--- src/rtl/axis_frame_summarizer.sv ---
// AXI-stream frame sink: accumulates beat count and word sum per frame and
// emits one summary record per frame, stalling the stream while it is pending.
module axis_frame_summarizer #(
  parameter int DATA_W    = 32,
  parameter int MAX_BEATS = 4096,
  localparam int LEN_W    = $clog2(MAX_BEATS) + 1
) (
  input  logic              clk,
  input  logic              rst,
  input  logic [DATA_W-1:0] s_data,
  input  logic              s_valid,
  output logic              s_ready,
  input  logic              s_last,
  output logic [DATA_W-1:0] sum_data,
  output logic [LEN_W-1:0]  sum_len,
  output logic              sum_err,
  output logic              sum_valid,
  input  logic              sum_ready,
  output logic [15:0]       frame_cnt
);

  typedef enum logic {ACCUM, HOLD} state_t;

  localparam logic [LEN_W-1:0] MAX_LEN = LEN_W'(MAX_BEATS);

  state_t            state;
  logic [DATA_W-1:0] acc_sum;
  logic [LEN_W-1:0]  acc_len;
  logic              acc_err;

  logic              beat;
  logic              full;
  logic [DATA_W-1:0] nxt_sum;
  logic [LEN_W-1:0]  nxt_len;
  logic              nxt_err;

  // Accumulator values including the beat presented this cycle.
  always_comb begin
    beat    = s_valid && s_ready;
    full    = (acc_len == MAX_LEN);
    nxt_sum = acc_sum + s_data;
    nxt_len = full ? acc_len : acc_len + LEN_W'(1);
    nxt_err = acc_err || full;
  end

  always_ff @(posedge clk or negedge rst) begin
    if (!rst) begin
      state     <= ACCUM;
      s_ready   <= 1'b0;
      acc_sum   <= '0;
      acc_len   <= '0;
      acc_err   <= 1'b0;
      sum_data  <= '0;
      sum_len   <= '0;
      sum_err   <= 1'b0;
      sum_valid <= 1'b0;
      frame_cnt <= '0;
    end else begin
      case (state)
        ACCUM: begin
          // s_ready comes out of reset low and rises on the first edge here.
          s_ready <= 1'b1;
          if (beat) begin
            if (s_last) begin
              sum_data  <= nxt_sum;
              sum_len   <= nxt_len;
              sum_err   <= nxt_err;
              sum_valid <= 1'b1;
              acc_sum   <= '0;
              acc_len   <= '0;
              acc_err   <= 1'b0;
              s_ready   <= 1'b0;
              state     <= HOLD;
            end else begin
              acc_sum <= nxt_sum;
              acc_len <= nxt_len;
              acc_err <= nxt_err;
            end
          end
        end
        HOLD: begin
          if (sum_valid && sum_ready) begin
            sum_valid <= 1'b0;
            frame_cnt <= frame_cnt + 16'd1;
            s_ready   <= 1'b1;
            state     <= ACCUM;
          end
        end
        default: state <= ACCUM;
      endcase
    end
  end

endmodule

--- config.mk ---
export PLATFORM = asap7
export DESIGN_NAME = axis_frame_summarizer
export DESIGN_NICKNAME = d
export VERILOG_FILES = /design/src/rtl/axis_frame_summarizer.sv
export SDC_FILE = /design/constraint.sdc
export NUM_CORES = 1
export LEC_CHECK = 0
export BUFFER_PORTS_ARGS = -buffer_cell BUFx2_ASAP7_75t_R
export CAP_MARGIN = 0
export CORE_ASPECT_RATIO = 0.75
export CORE_MARGIN = 1.2
export CORE_UTILIZATION = 45
export CORNER = BC
export CTS_BUF_LIST = BUFx4_ASAP7_75t_R BUFx8_ASAP7_75t_R
export DETAILED_ROUTE_END_ITERATION = 16
export GPL_TIMING_DRIVEN = 0
export PLACE_DENSITY = 0.75
export SYNTH_ARGS = -nofsm -noshare
export SYNTH_HDL_FRONTEND = slang
export SYNTH_SLANG_ARGS = --single-unit
--- constraint.sdc ---
# times in ps, capacitances in fF
create_clock -name clk -period 560 [get_ports clk]
set_input_delay 112 -clock clk [delete_from_list [all_inputs] [get_ports clk]]
set_output_delay 112 -clock clk [all_outputs]
set_load 0.5 [all_outputs]
== After elaboration in Yosys (flattened, before gate mapping) ==
Cells that the tools add are included.

* Register bits: 111
* Input port bits: 37

* Eq/ne operators: 4
* Add/sub/neg operators: 3
* Bitwise gates (word level): 1
* Reductions and logical operators: 7
* Multiplexer cells: 16

{| class="wikitable"
|+ Operators with widths
! cell !! count
|-
| adder 32 bit || 1
|-
| 2-to-1 mux 32 bit || 1
|-
| 2-to-1 mux 13 bit || 2
|-
| adder 16 x 1 -> 16 bit, second input constant || 1
|-
| adder 13 x 1 -> 13 bit, second input constant || 1
|-
| == test 13 bit, second input constant || 1
|-
| 2-to-1 mux 1 bit || 10
|-
| case mux 1 bit (2 select lines) || 3
|-
| AND reduction 3 bit || 2
|-
| inequality test 2 bit, second input constant || 2
|-
| AND reduction 2 bit || 2
|-
| logical AND 1 bit || 2
|-
| inequality test 2 x 1 -> 1 bit, second input constant || 1
|-
| logical OR 1 bit || 1
|-
| inverter 1 bit || 1
|}

== Longest topological paths before layout ==
Gate-level depths: netlist (run 1).

* Word-level depth: 3
* Mapped depth: 12
* Mapped depth without buffers: 12

== Worst setup path before layout (run 1) ==
Ideal clock, no wire load.

* Path type: input to register
* Start: input port s_data[0]
* End: register acc_sum[28]
* Setup slack: 221.4 ps
* Cell stages on the path: 11
* Arrival: 323.9 ps
* Data required time: 545.3 ps
* Path through: AND2x2 -> FAx1 -> INVx1 -> MAJx2 -> MAJx2 -> AO21x1 -> AO21x1 -> AO211x2 -> XOR2x2 -> AND3x1 -> AO21x1

* Cells in the longest elaborated chain, start to end: 2

{| class="wikitable"
|+ RTL lines
! what !! RTL line !! RTL
|-
| from (decl) || 10 || <nowiki>input logic [DATA_W-1:0] s_data,</nowiki>
|-
| adder 32 bit || 41 || <nowiki>nxt_sum = acc_sum + s_data;</nowiki>
|-
| 2-to-1 mux 32 bit || 64 || <nowiki>if (s_last) begin</nowiki>
|-
| to (signal assigned) || 75 || <nowiki>acc_sum <= nxt_sum;</nowiki>
|-
| to (decl) || 27 || <nowiki>logic [DATA_W-1:0] acc_sum;</nowiki>
|}

No other way between the ends.
A chain may end at the register's enable or synchronous reset.

== Final worst setup path (run 1) ==
* Start: input port s_data[0]
* End: register sum_data[26]

* Cells in the longest elaborated chain, start to end: 1

{| class="wikitable"
|+ RTL lines
! what !! RTL line !! RTL
|-
| adder 32 bit || 41 ||
|-
| to (signal assigned) || 65 || <nowiki>sum_data <= nxt_sum;</nowiki>
|-
| to (decl) || 14 || <nowiki>output logic [DATA_W-1:0] sum_data,</nowiki>
|}

No other way between the ends.

==> results.py, run 1 <==
metrics = {
    "worst_setup_path": {
        "critPathMaxFanout": 4,
        "cp_num_buf_inv": 2,
        "r2r_start": "acc_sum[0]",
        "startpoint_type": "input port",
        "crit_chain": "BUFx2 > AND2x2 > FAx1 > INVx1 > MAJx2 > MAJx2 > AOI22x1 > OA211x2 > OAI21x1 > AO21x1 > XOR2x2 > AO21x1",
        "arrival_ps": 359,
        "worst_r2r_path_depth": 12,
        "rr_endpoint": "sum_data[26]",
        "crit_start": "s_data[0]",
        "crit_slowest_cell": "OA211x2",
        "max_stage_delay_ps": 31,
        "critPathKind": "in2reg",
        "critical_path.top_delay_family": "compound AO/OA/AOI/OAI gates",
        "cp.required_ps": 598,
        "critPathCaptureType": "flip-flop",
        "reg2reg_slack_ps": 247,
    },
    "synth": {
        "syn-cell-area_sq_um": 115,
        "synth_top_area_cell": "DFFASRHQNx1",
        "synth_area_leaders": "DFFASRHQNx1 (36%), XNOR2x2 (8.8%), AO21x1 (6.9%)",
        "synth_most_common_cell": "INVx1",
        "synth_commonest_cells": "INVx1 (134), DFFASRHQNx1 (111), AO21x1 (91), AND2x2 (88), XNOR2x2 (63)",
        "syn_area_per_cell_sq_um": 0.133,
        "async_flop_share": 1.00,
        "synthCells": 868,
        "synth_cell_types": 46,
        "synth_seq_area_share": 0.365,
        "ys.flop_type": "DFFASRHQNx1",
        "ys_warn_count": 1,
        "ys_seq_elements": 111,
        "yosys.area.top_type_share": 0.365,
    },
    "global_routing": {
        "grt_max_degree": 55,
        "grt_pass1_wl_um": 3910,
        "track_usage": 0.0910,
        "grt_overflow": 0,
        "grt_pass1_vias": 7459,
    },
    "timing": {
        "grt_setup_unrepaired": "no",
        "setup_viol": 0,
        "clock_skew_ps": 6.33,
        "timing.setup.tns_ps": 0,
        "relSlewSlack": 0.636,
        "fin_crit_sh": 0.572,
        "min_period_ps": 320,
        "tightest_slew_ps": 116,
        "hold_viol": 0,
        "holdWs_ps": 38.9,
        "drv_slew": 0,
        "max_freq_mhz": 3120,
    },
    "detailed_routing": {
        "viasPerCell": 7.24,
        "drcViolationCount": 0,
        "routed_wl_um": 2520,
        "first_pass_iters": 3,
        "routedLengthm2_um": 1040,
        "drt_iter0_markers": 230,
        "ant_nets": 0,
        "wl_per_cell_um": 2.12,
        "vias": 8626,
        "dr_wl_m4_um": 294,
        "wl_m3_um": 1120,
    },
    "place": {
        "dp_hpwl_um": 2000,
        "io_buffers": 96,
        "gp_congestion": 0.558,
    },
    "floorplan": {
        "die-height_um": 16.3,
        "io-pin-count": 101,
        "coreArea_sq_um": 249,
        "initial_utilization": 0.464,
        "dieArea_sq_um": 340,
        "rows": 50,
        "fp.dieW_um": 20.9,
    },
    "clocking": {
        "hold_buffers": 0,
        "clock_latency_ps": 55,
        "cts.sinks": 111,
        "clockBufferDepth": 2,
        "clk_pin_slew_ps": 23,
        "htreeDepth": 3,
        "numCtsBuffers": 9,
        "post_cts_resized": 0,
        "cts_root_buf": "BUFx4",
        "post-cts-setup-buffers": 0,
        "cts_tree": "built",
    },
    "run_status": {
        "outcome": "complete, no violations",
    },
    "hold_path": {
        "hp-start": "sum_len[9]",
        "holdPathEnd": "sum_len[9]",
        "min_path_cells": 1,
        "hold_class": "reg2reg",
    },
    "power": {
        "cellLeakagePower_uw": 0.0830,
        "ir_drop_mv": 1.42,
        "p_per_area_nw_per_um2": 3460,
    },
    "cells_and_area": {
        "fin_nets": 1125,
        "nFillCells": 1334,
        "synthToLayoutAreaGrowth_pct": 14.7,
        "layout-drive-gt1-share": 0.386,
        "antennaDiodeCount": 0,
    },
    "run": {
        "maxCapViolations": 0,
    },
}
## placed cells by master, fill, tap and decap left out, types with 4 or more instances in the layout
cell type / netlist / final
OAI22x1: 10 / 10
OA21x2: 32 / 32
OR3x2: 7 / 7
AND2x2: 88 / 88
OR2x2: 22 / 22
AO21x1: 91 / 91
AND4x1: 10 / 10
OAI21x1: 33 / 33
BUFx4: 0 / 9
MAJx2: 12 / 12
AO22x1: 6 / 6
DFFASRHQNx1: 111 / 111
XOR2x2: 18 / 18
NOR2x1: 11 / 11
XNOR2x2: 63 / 63
OR3x1: 25 / 25
AO221x1: 7 / 7
AOI22x1: 4 / 4
TIEHIx1: 1 / 111
NAND3x1: 6 / 6
AOI21x1: 14 / 14
OA211x2: 24 / 24
AND3x1: 45 / 45
NAND2x1: 38 / 38
INVx1: 134 / 134
BUFx2: 26 / 121
## stage by stage
| stage | std cells | util | power (uW) | cell area (sq um) | setup slack [ps] |
|---|---|---|---|---|---|
| 6_report | 1192 | 0.533 | 458 | 132 | 240 |
| 5_1_grt | 1192 | 0.533 | 474 | 132 | 235 |
| 3_3_place_gp | 1174 | 0.523 | 300 | 130 | 188 |
| 4_1_cts | 1192 | 0.533 | 460 | 132 | 243 |
| 2_1_floorplan | 978 | - | 276 | 120 | 221 |
| 3_5_place_dp | 1176 | 0.526 | 301 | 131 | 187 |
## report_power, final
part | internal [uW] | switching, uW
clock network | 54.4 | 108
registers | 193 | 2.23
logic | 46.3 | 53.8
## state kept, by name, indices dropped and copies added (netlist names)
name       cells
acc_err        1
acc_len       13
acc_sum       32
frame_cnt     16
s_ready        1
state          1
sum_data      32
sum_err        1
sum_len       13
sum_valid      1
## cell families after synthesis
| group | share of synthesized area |
|---|---|
| fa+ha+maj | 0.0154 |
| xor+xnor | 0.116 |
| compound gates | 0.226 |
| simple gates | 0.208 |
| other cells | 0.000379 |
| buf+inv | 0.0692 |
| flops | 0.365 |
## how the worst max path moves through the flow
stage	to	slack (ps)	cells past startpoint
after floorplan	acc_sum[28]	221	11
after global placement	acc_sum[28]	188	12
after detailed placement	acc_sum[28]	187	12
after CTS	acc_sum[28]	243	12
after global routing	sum_data[26]	235	12
final	sum_data[26]	240	12
## worst reg2reg max path: stages, from the launching register on
cell and delay (ps):
DFFASRHQNx1 54, INVx1 12, AND2x2 18, FAx1 21
INVx1 11, MAJx2 21, MAJx2 25, AOI22x1 20
OA211x2 31, OAI21x1 17, AO21x1 27, XOR2x2 28
AO21x1 13
## layout make-up
class / instances / area [sq um] / area share
multi-input cells: 594 / 65.3 / 0.493
flip-flops and latches: 111 / 42.1 / 0.318
repair buffers: 98 / 7.65 / 0.0578
inverters: 134 / 5.86 / 0.0443
tie cells: 111 / 4.86 / 0.0367
well taps: 100 / 2.92 / 0.0220
plain buffers: 28 / 2.13 / 0.0161
clock buffers: 10 / 1.09 / 0.00826
clock inverters: 6 / 0.539 / 0.00407
## per-layer routing
layer	global-route usage	part of all wire	up-vias
M7	0	0	-
M6	0	0	0
M5	0.0182	0.029	0
M4	0.0315	0.12	71
M3	0.164	0.44	541
M2	0.233	0.41	4804
M1	-	-	3210
(Power assumes the default switching activity.)
==> inputs of run 2 (changes only) <==
Settings changed: PLACE_DENSITY 0.75 to 0.77.
Clock period 560 ps to 280 ps, I/O delays scaled along.
==> results.py, run 2 (synthesized netlist as in run 1, its figures left out) <==
metrics = {
    "floorplan": {
        "io-pin-count": 101,
        "coreArea_sq_um": 249,
        "initial_utilization": 0.464,
        "dieArea_sq_um": 340,
        "die-height_um": 16.3,
        "rows": 50,
        "fp.dieW_um": 20.9,
    },
    "timing": {
        "relSlewSlack": 0.697,
        "fin_crit_sh": 1.01,
        "fin_ws_ps": -3.59,
        "grt_setup_unrepaired": "yes",
        "max_freq_mhz": 3530,
        "min_period_ps": 284,
        "tightest_slew_ps": 97.1,
        "hold_viol": 0,
        "holdWs_ps": 10.7,
        "setup_viol": 4,
        "drv_slew": 0,
        "clock_skew_ps": 5.13,
    },
    "global_routing": {
        "grt_overflow": 0,
        "grt_pass1_wl_um": 4000,
        "grt_max_degree": 57,
        "track_usage": 0.0920,
        "grt_pass1_vias": 7766,
    },
    "cells_and_area": {
        "layout_common_cells": "INVx1 (134), BUFx2 (121), DFFASRHQNx1 (111), TIEHIx1 (111), AO21x1 (88)",
        "fin_nets": 1148,
        "final_cells": 1215,
        "layout-drive-gt1-share": 0.402,
        "synthToLayoutAreaGrowth_pct": 16.8,
        "top_regs": "acc_sum x32, sum_data x32, frame_cnt x16",
        "layout_commonest_cell": "INVx1",
        "antennaDiodeCount": 0,
        "nFillCells": 1339,
    },
    "detailed_routing": {
        "ant_nets": 0,
        "first_pass_iters": 4,
        "drcViolationCount": 0,
        "routed_wl_um": 2570,
        "wl_per_cell_um": 2.11,
        "drt_iter0_markers": 251,
        "routedLengthm2_um": 1030,
        "vias": 8747,
        "viasPerCell": 7.20,
        "wl_m3_um": 1150,
        "dr_wl_m4_um": 316,
    },
    "clocking": {
        "cts_tree": "built",
        "cts.sinks": 111,
        "htreeDepth": 3,
        "clockBufferDepth": 2,
        "cts_root_buf": "BUFx4",
        "clock_latency_ps": 55,
        "numCtsBuffers": 9,
        "clk_pin_slew_ps": 26,
    },
    "power": {
        "p_total_uw": 930,
        "p_per_area_nw_per_um2": 6900,
        "cellLeakagePower_uw": 0.0858,
        "ir_drop_mv": 3.55,
    },
    "place": {
        "dp_cells": 1176,
        "gp_congestion": 0.571,
        "io_buffers": 96,
        "dp_hpwl_um": 2000,
    },
    "worst_setup_path": {
        "arrival_ps": 324,
        "critPathCaptureType": "flip-flop",
        "critPathKind": "reg2reg",
        "critical_path.top_delay_family": "compound AO/OA/AOI/OAI gates",
        "crit_slowest_cell": "DFFASRHQNx1",
        "crit_chain": "INVx1 > AND2x2 > FAx1 > INVx1 > MAJx2 > MAJx2 > AOI22x1 > OA211x2 > OAI21x1 > AO21x2 > XOR2x2 > AO21x1",
        "cp.required_ps": 320,
        "cp_num_buf_inv": 2,
        "startpoint_type": "flip-flop",
        "critPathMaxFanout": 4,
        "max_stage_delay_ps": 47,
    },
    "run_status": {
        "violations": "negative setup slack",
        "outcome": "finished, violations left",
    },
    "run": {
        "maxCapViolations": 0,
    },
    "hold_path": {
        "hold_class": "in2async",
    },
}
[run 2: cell types whose count changed in the layout (fill, tap and decap cells not counted), sizes merged]
cell,previous run,this run
BUF,136,159
CKINVDC,0,1
INV,140,139
[run 2: repair_timing]
item,CTS,global route
endpoints found under the setup margin,23,15
setup buffers,13,10
hold buffers,0,0
resized for setup,1,1
pin swaps,11,14
[run 2: path summary, 6_finish.rpt]
kind,cells after the start,endpoint,slack [ps],from
max reg2reg,12,sum_data[26],-4,acc_sum[0]
max in group asynchronous,3,acc_sum[7],203,rst
min,2,frame_cnt[15],11,rst
min reg2reg,1,sum_len[9],39,sum_len[9]
max,12,sum_data[26],-4,acc_sum[0]
min in group clk,3,state,19,sum_ready
[run 2: per-layer routing]
| metal | vias to the layer above | track usage | share of wire |
|---|---|---|---|
| M7 | - | 0 | 0 |
| M6 | 0 | 0 | 0 |
| M5 | 0 | 0.0184 | 0.030 |
| M4 | 74 | 0.0341 | 0.12 |
| M3 | 566 | 0.167 | 0.45 |
| M2 | 4851 | 0.233 | 0.40 |
| M1 | 3256 | - | - |
[run 2: per-stage QoR]
step	setup WS (ps)	utilization	TNS [ps]	cell area, sq um
global placement	-31.1	0.524	-361	130
detailed placement	-33.4	0.526	-402	131
CTS	-2.24	0.538	-2.24	134
global route	-10.4	0.542	-56.8	135
finish	-3.59	0.542	-7.20	135
floorplan	-3.25	-	-3.89	120
[run 2: final cells by class]
cell class                      instances  area [sq um]  share of cell area
Buffer                                 28          2.13              0.0158
Tie cell                              111          4.86              0.0360
Clock inverter                          6         0.831             0.00617
Tap cell                              100          2.92              0.0216
Sequential cell                       111          42.1               0.312
Timing Repair Buffer                  121          9.67              0.0717
Inverter                              134          5.86              0.0435
Clock buffer                           10          1.02             0.00757
Multi-Input combinational cell        594          65.4               0.485
[run 2: report_power, final]
| group | leakage (uW) | total [uW] | switching, uW | internal [uW] |
|---|---|---|---|---|
| Clock | 0.00125 | 333 | 227 | 105 |
| Sequential | 0.0121 | 391 | 4.52 | 386 |
| Combinational | 0.0724 | 206 | 109 | 96.8 |
| Total | 0.0858 | 930 | 341 | 588 |
==> inputs of run 3 (changes only) <==
Settings changed: GPL_TIMING_DRIVEN 0 to not set.
==> results.py, run 3 (synthesized netlist as in run 1, its figures left out) <==
metrics = {
    "worst_setup_path": {
        "max_stage_delay_ps": 46,
        "critPathMaxFanout": 4,
        "startpoint_type": "flip-flop",
        "crit_start": "acc_sum[0]",
        "worst_r2r_path_depth": 12,
        "critPathCaptureType": "flip-flop",
        "critPathKind": "reg2reg",
        "r2r_start": "acc_sum[0]",
        "critical_path.top_delay_family": "compound AO/OA/AOI/OAI gates",
        "cp.required_ps": 321,
        "arrival_ps": 324,
        "rr_endpoint": "sum_data[26]",
        "crit_chain": "INVx1 > AND2x2 > FAx1 > INVx1 > MAJx2 > MAJx2 > AOI22x1 > OA211x2 > OAI21x1 > AO21x2 > XOR2x2 > AO21x1",
        "cp_num_buf_inv": 2,
        "crit_slowest_cell": "DFFASRHQNx1",
        "reg2reg_slack_ps": -3,
    },
    "detailed_routing": {
        "drcViolationCount": 0,
        "wl_m3_um": 1180,
        "ant_nets": 0,
        "wl_per_cell_um": 2.05,
        "routed_wl_um": 2530,
        "routedLengthm2_um": 986,
        "drt_iter0_markers": 222,
        "viasPerCell": 7.12,
        "first_pass_iters": 4,
        "vias": 8756,
        "dr_wl_m4_um": 291,
    },
    "timing": {
        "relSlewSlack": 0.638,
        "grt_setup_unrepaired": "yes",
        "clock_skew_ps": 5.48,
        "max_freq_mhz": 3530,
        "hold_viol": 0,
        "drv_slew": 0,
        "setup_viol": 5,
        "tightest_slew_ps": 116,
        "fin_ws_ps": -3.18,
        "min_period_ps": 283,
        "fin_crit_sh": 1.01,
        "timing.setup.tns_ps": -10.3,
    },
    "cells_and_area": {
        "fin_nets": 1163,
        "layout_common_cells": "INVx1 (134), DFFASRHQNx1 (111), TIEHIx1 (111)",
        "layout_commonest_cell": "INVx1",
        "antennaDiodeCount": 0,
        "fin_area_sq_um": 137,
        "layout-drive-gt1-share": 0.410,
        "synthToLayoutAreaGrowth_pct": 18.3,
        "top_regs": "acc_sum x32, sum_data x32, frame_cnt x16",
    },
    "clocking": {
        "clock_latency_ps": 54,
        "cts.sinks": 111,
        "hold_buffers": 0,
        "clk_pin_slew_ps": 29,
        "numCtsBuffers": 9,
        "htreeDepth": 3,
        "cts_tree": "built",
        "clockBufferDepth": 2,
        "cts_root_buf": "BUFx4",
    },
    "floorplan": {
        "io-pin-count": 101,
        "die-height_um": 16.3,
        "rows": 50,
        "fp.dieW_um": 20.9,
        "initial_utilization": 0.464,
        "coreArea_sq_um": 249,
        "dieArea_sq_um": 340,
    },
    "power": {
        "internal_power_uw": 592,
        "cellLeakagePower_uw": 0.0873,
        "switching_share": 0.376,
        "p_total_uw": 949,
        "combPwrFrac": 0.224,
        "ir_drop_mv": 3.55,
        "p_switching_uw": 357,
        "clockPowerShare": 0.365,
        "p_per_area_nw_per_um2": 6950,
        "sequentialPowerShare": 0.412,
    },
    "global_routing": {
        "track_usage": 0.0910,
        "grt_pass1_vias": 7909,
        "grt_overflow": 0,
        "grt_pass1_wl_um": 3990,
        "grt_max_degree": 40,
    },
    "place": {
        "dp_hpwl_um": 1970,
        "gp_congestion": 0.569,
        "io_buffers": 100,
        "place_area_sq_um": 134,
    },
    "run_status": {
        "outcome": "finished, violations left",
        "violations": "negative setup slack",
    },
    "hold_path": {
        "hold_class": "in2async",
    },
    "run": {
        "maxCapViolations": 0,
    },
}
## run 3: area by class of cell
cell class                 instances  area (sq um)
timing repair buffer             164          12.9
clock buffer                       9         0.919
sequential                       111          42.1
fill                            1343           112
tap                              100          2.92
clock inverter                     7          1.65
inverter                         134          5.86
tie                              111          4.86
multi-input combinational        594          65.3
## run 3: worst max-delay path by stage
stage                         endpoint  slack [ps]  cells after the start
after global routing      sum_data[26]         -13                     12
after CTS                 sum_data[26]          -6                     12
after global placement    sum_data[26]         -17                     12
after floorplan            acc_sum[28]          -3                     12
final                     sum_data[26]          -3                     12
after detailed placement  sum_data[26]         -22                     12
## run 3: metal layers
metal	part of all wire	global-route usage	vias up
M1	-	-	3285
M2	0.39	0.221	4875
M3	0.47	0.176	522
M4	0.12	0.0315	74
M5	0.027	0.0166	0
M6	0	0	0
M7	0	0	-
## run 3: timing repair
action / in CTS / in global routing
setup buffers: 2 / 3
endpoints found under the setup margin: 8 / 14
resized for setup: 1 / 0
pin swaps: 8 / 15
## run 3: through the flow
stage / hold slack (ps) / cells / utilization / setup WS [ps]
after floorplan: 36.9 / 978 / - / -3.25
after global placement: 38.1 / 1209 / 0.537 / -16.9
after detailed placement: 38.3 / 1209 / 0.537 / -21.5
after CTS: 10.1 / 1227 / 0.548 / -5.51
after global routing: 10.0 / 1230 / 0.549 / -13.4
final: 10.7 / 1230 / 0.549 / -3.18
## run 3: power groups by stage
stage	clock, uW	combinational, uW	sequential [uW]
5_1_grt	368	222	391
6_report	346	212	391
4_1_cts	352	210	391
3_3_place_gp	0	207	404
2_1_floorplan	0	149	403
3_5_place_dp	0	209	404
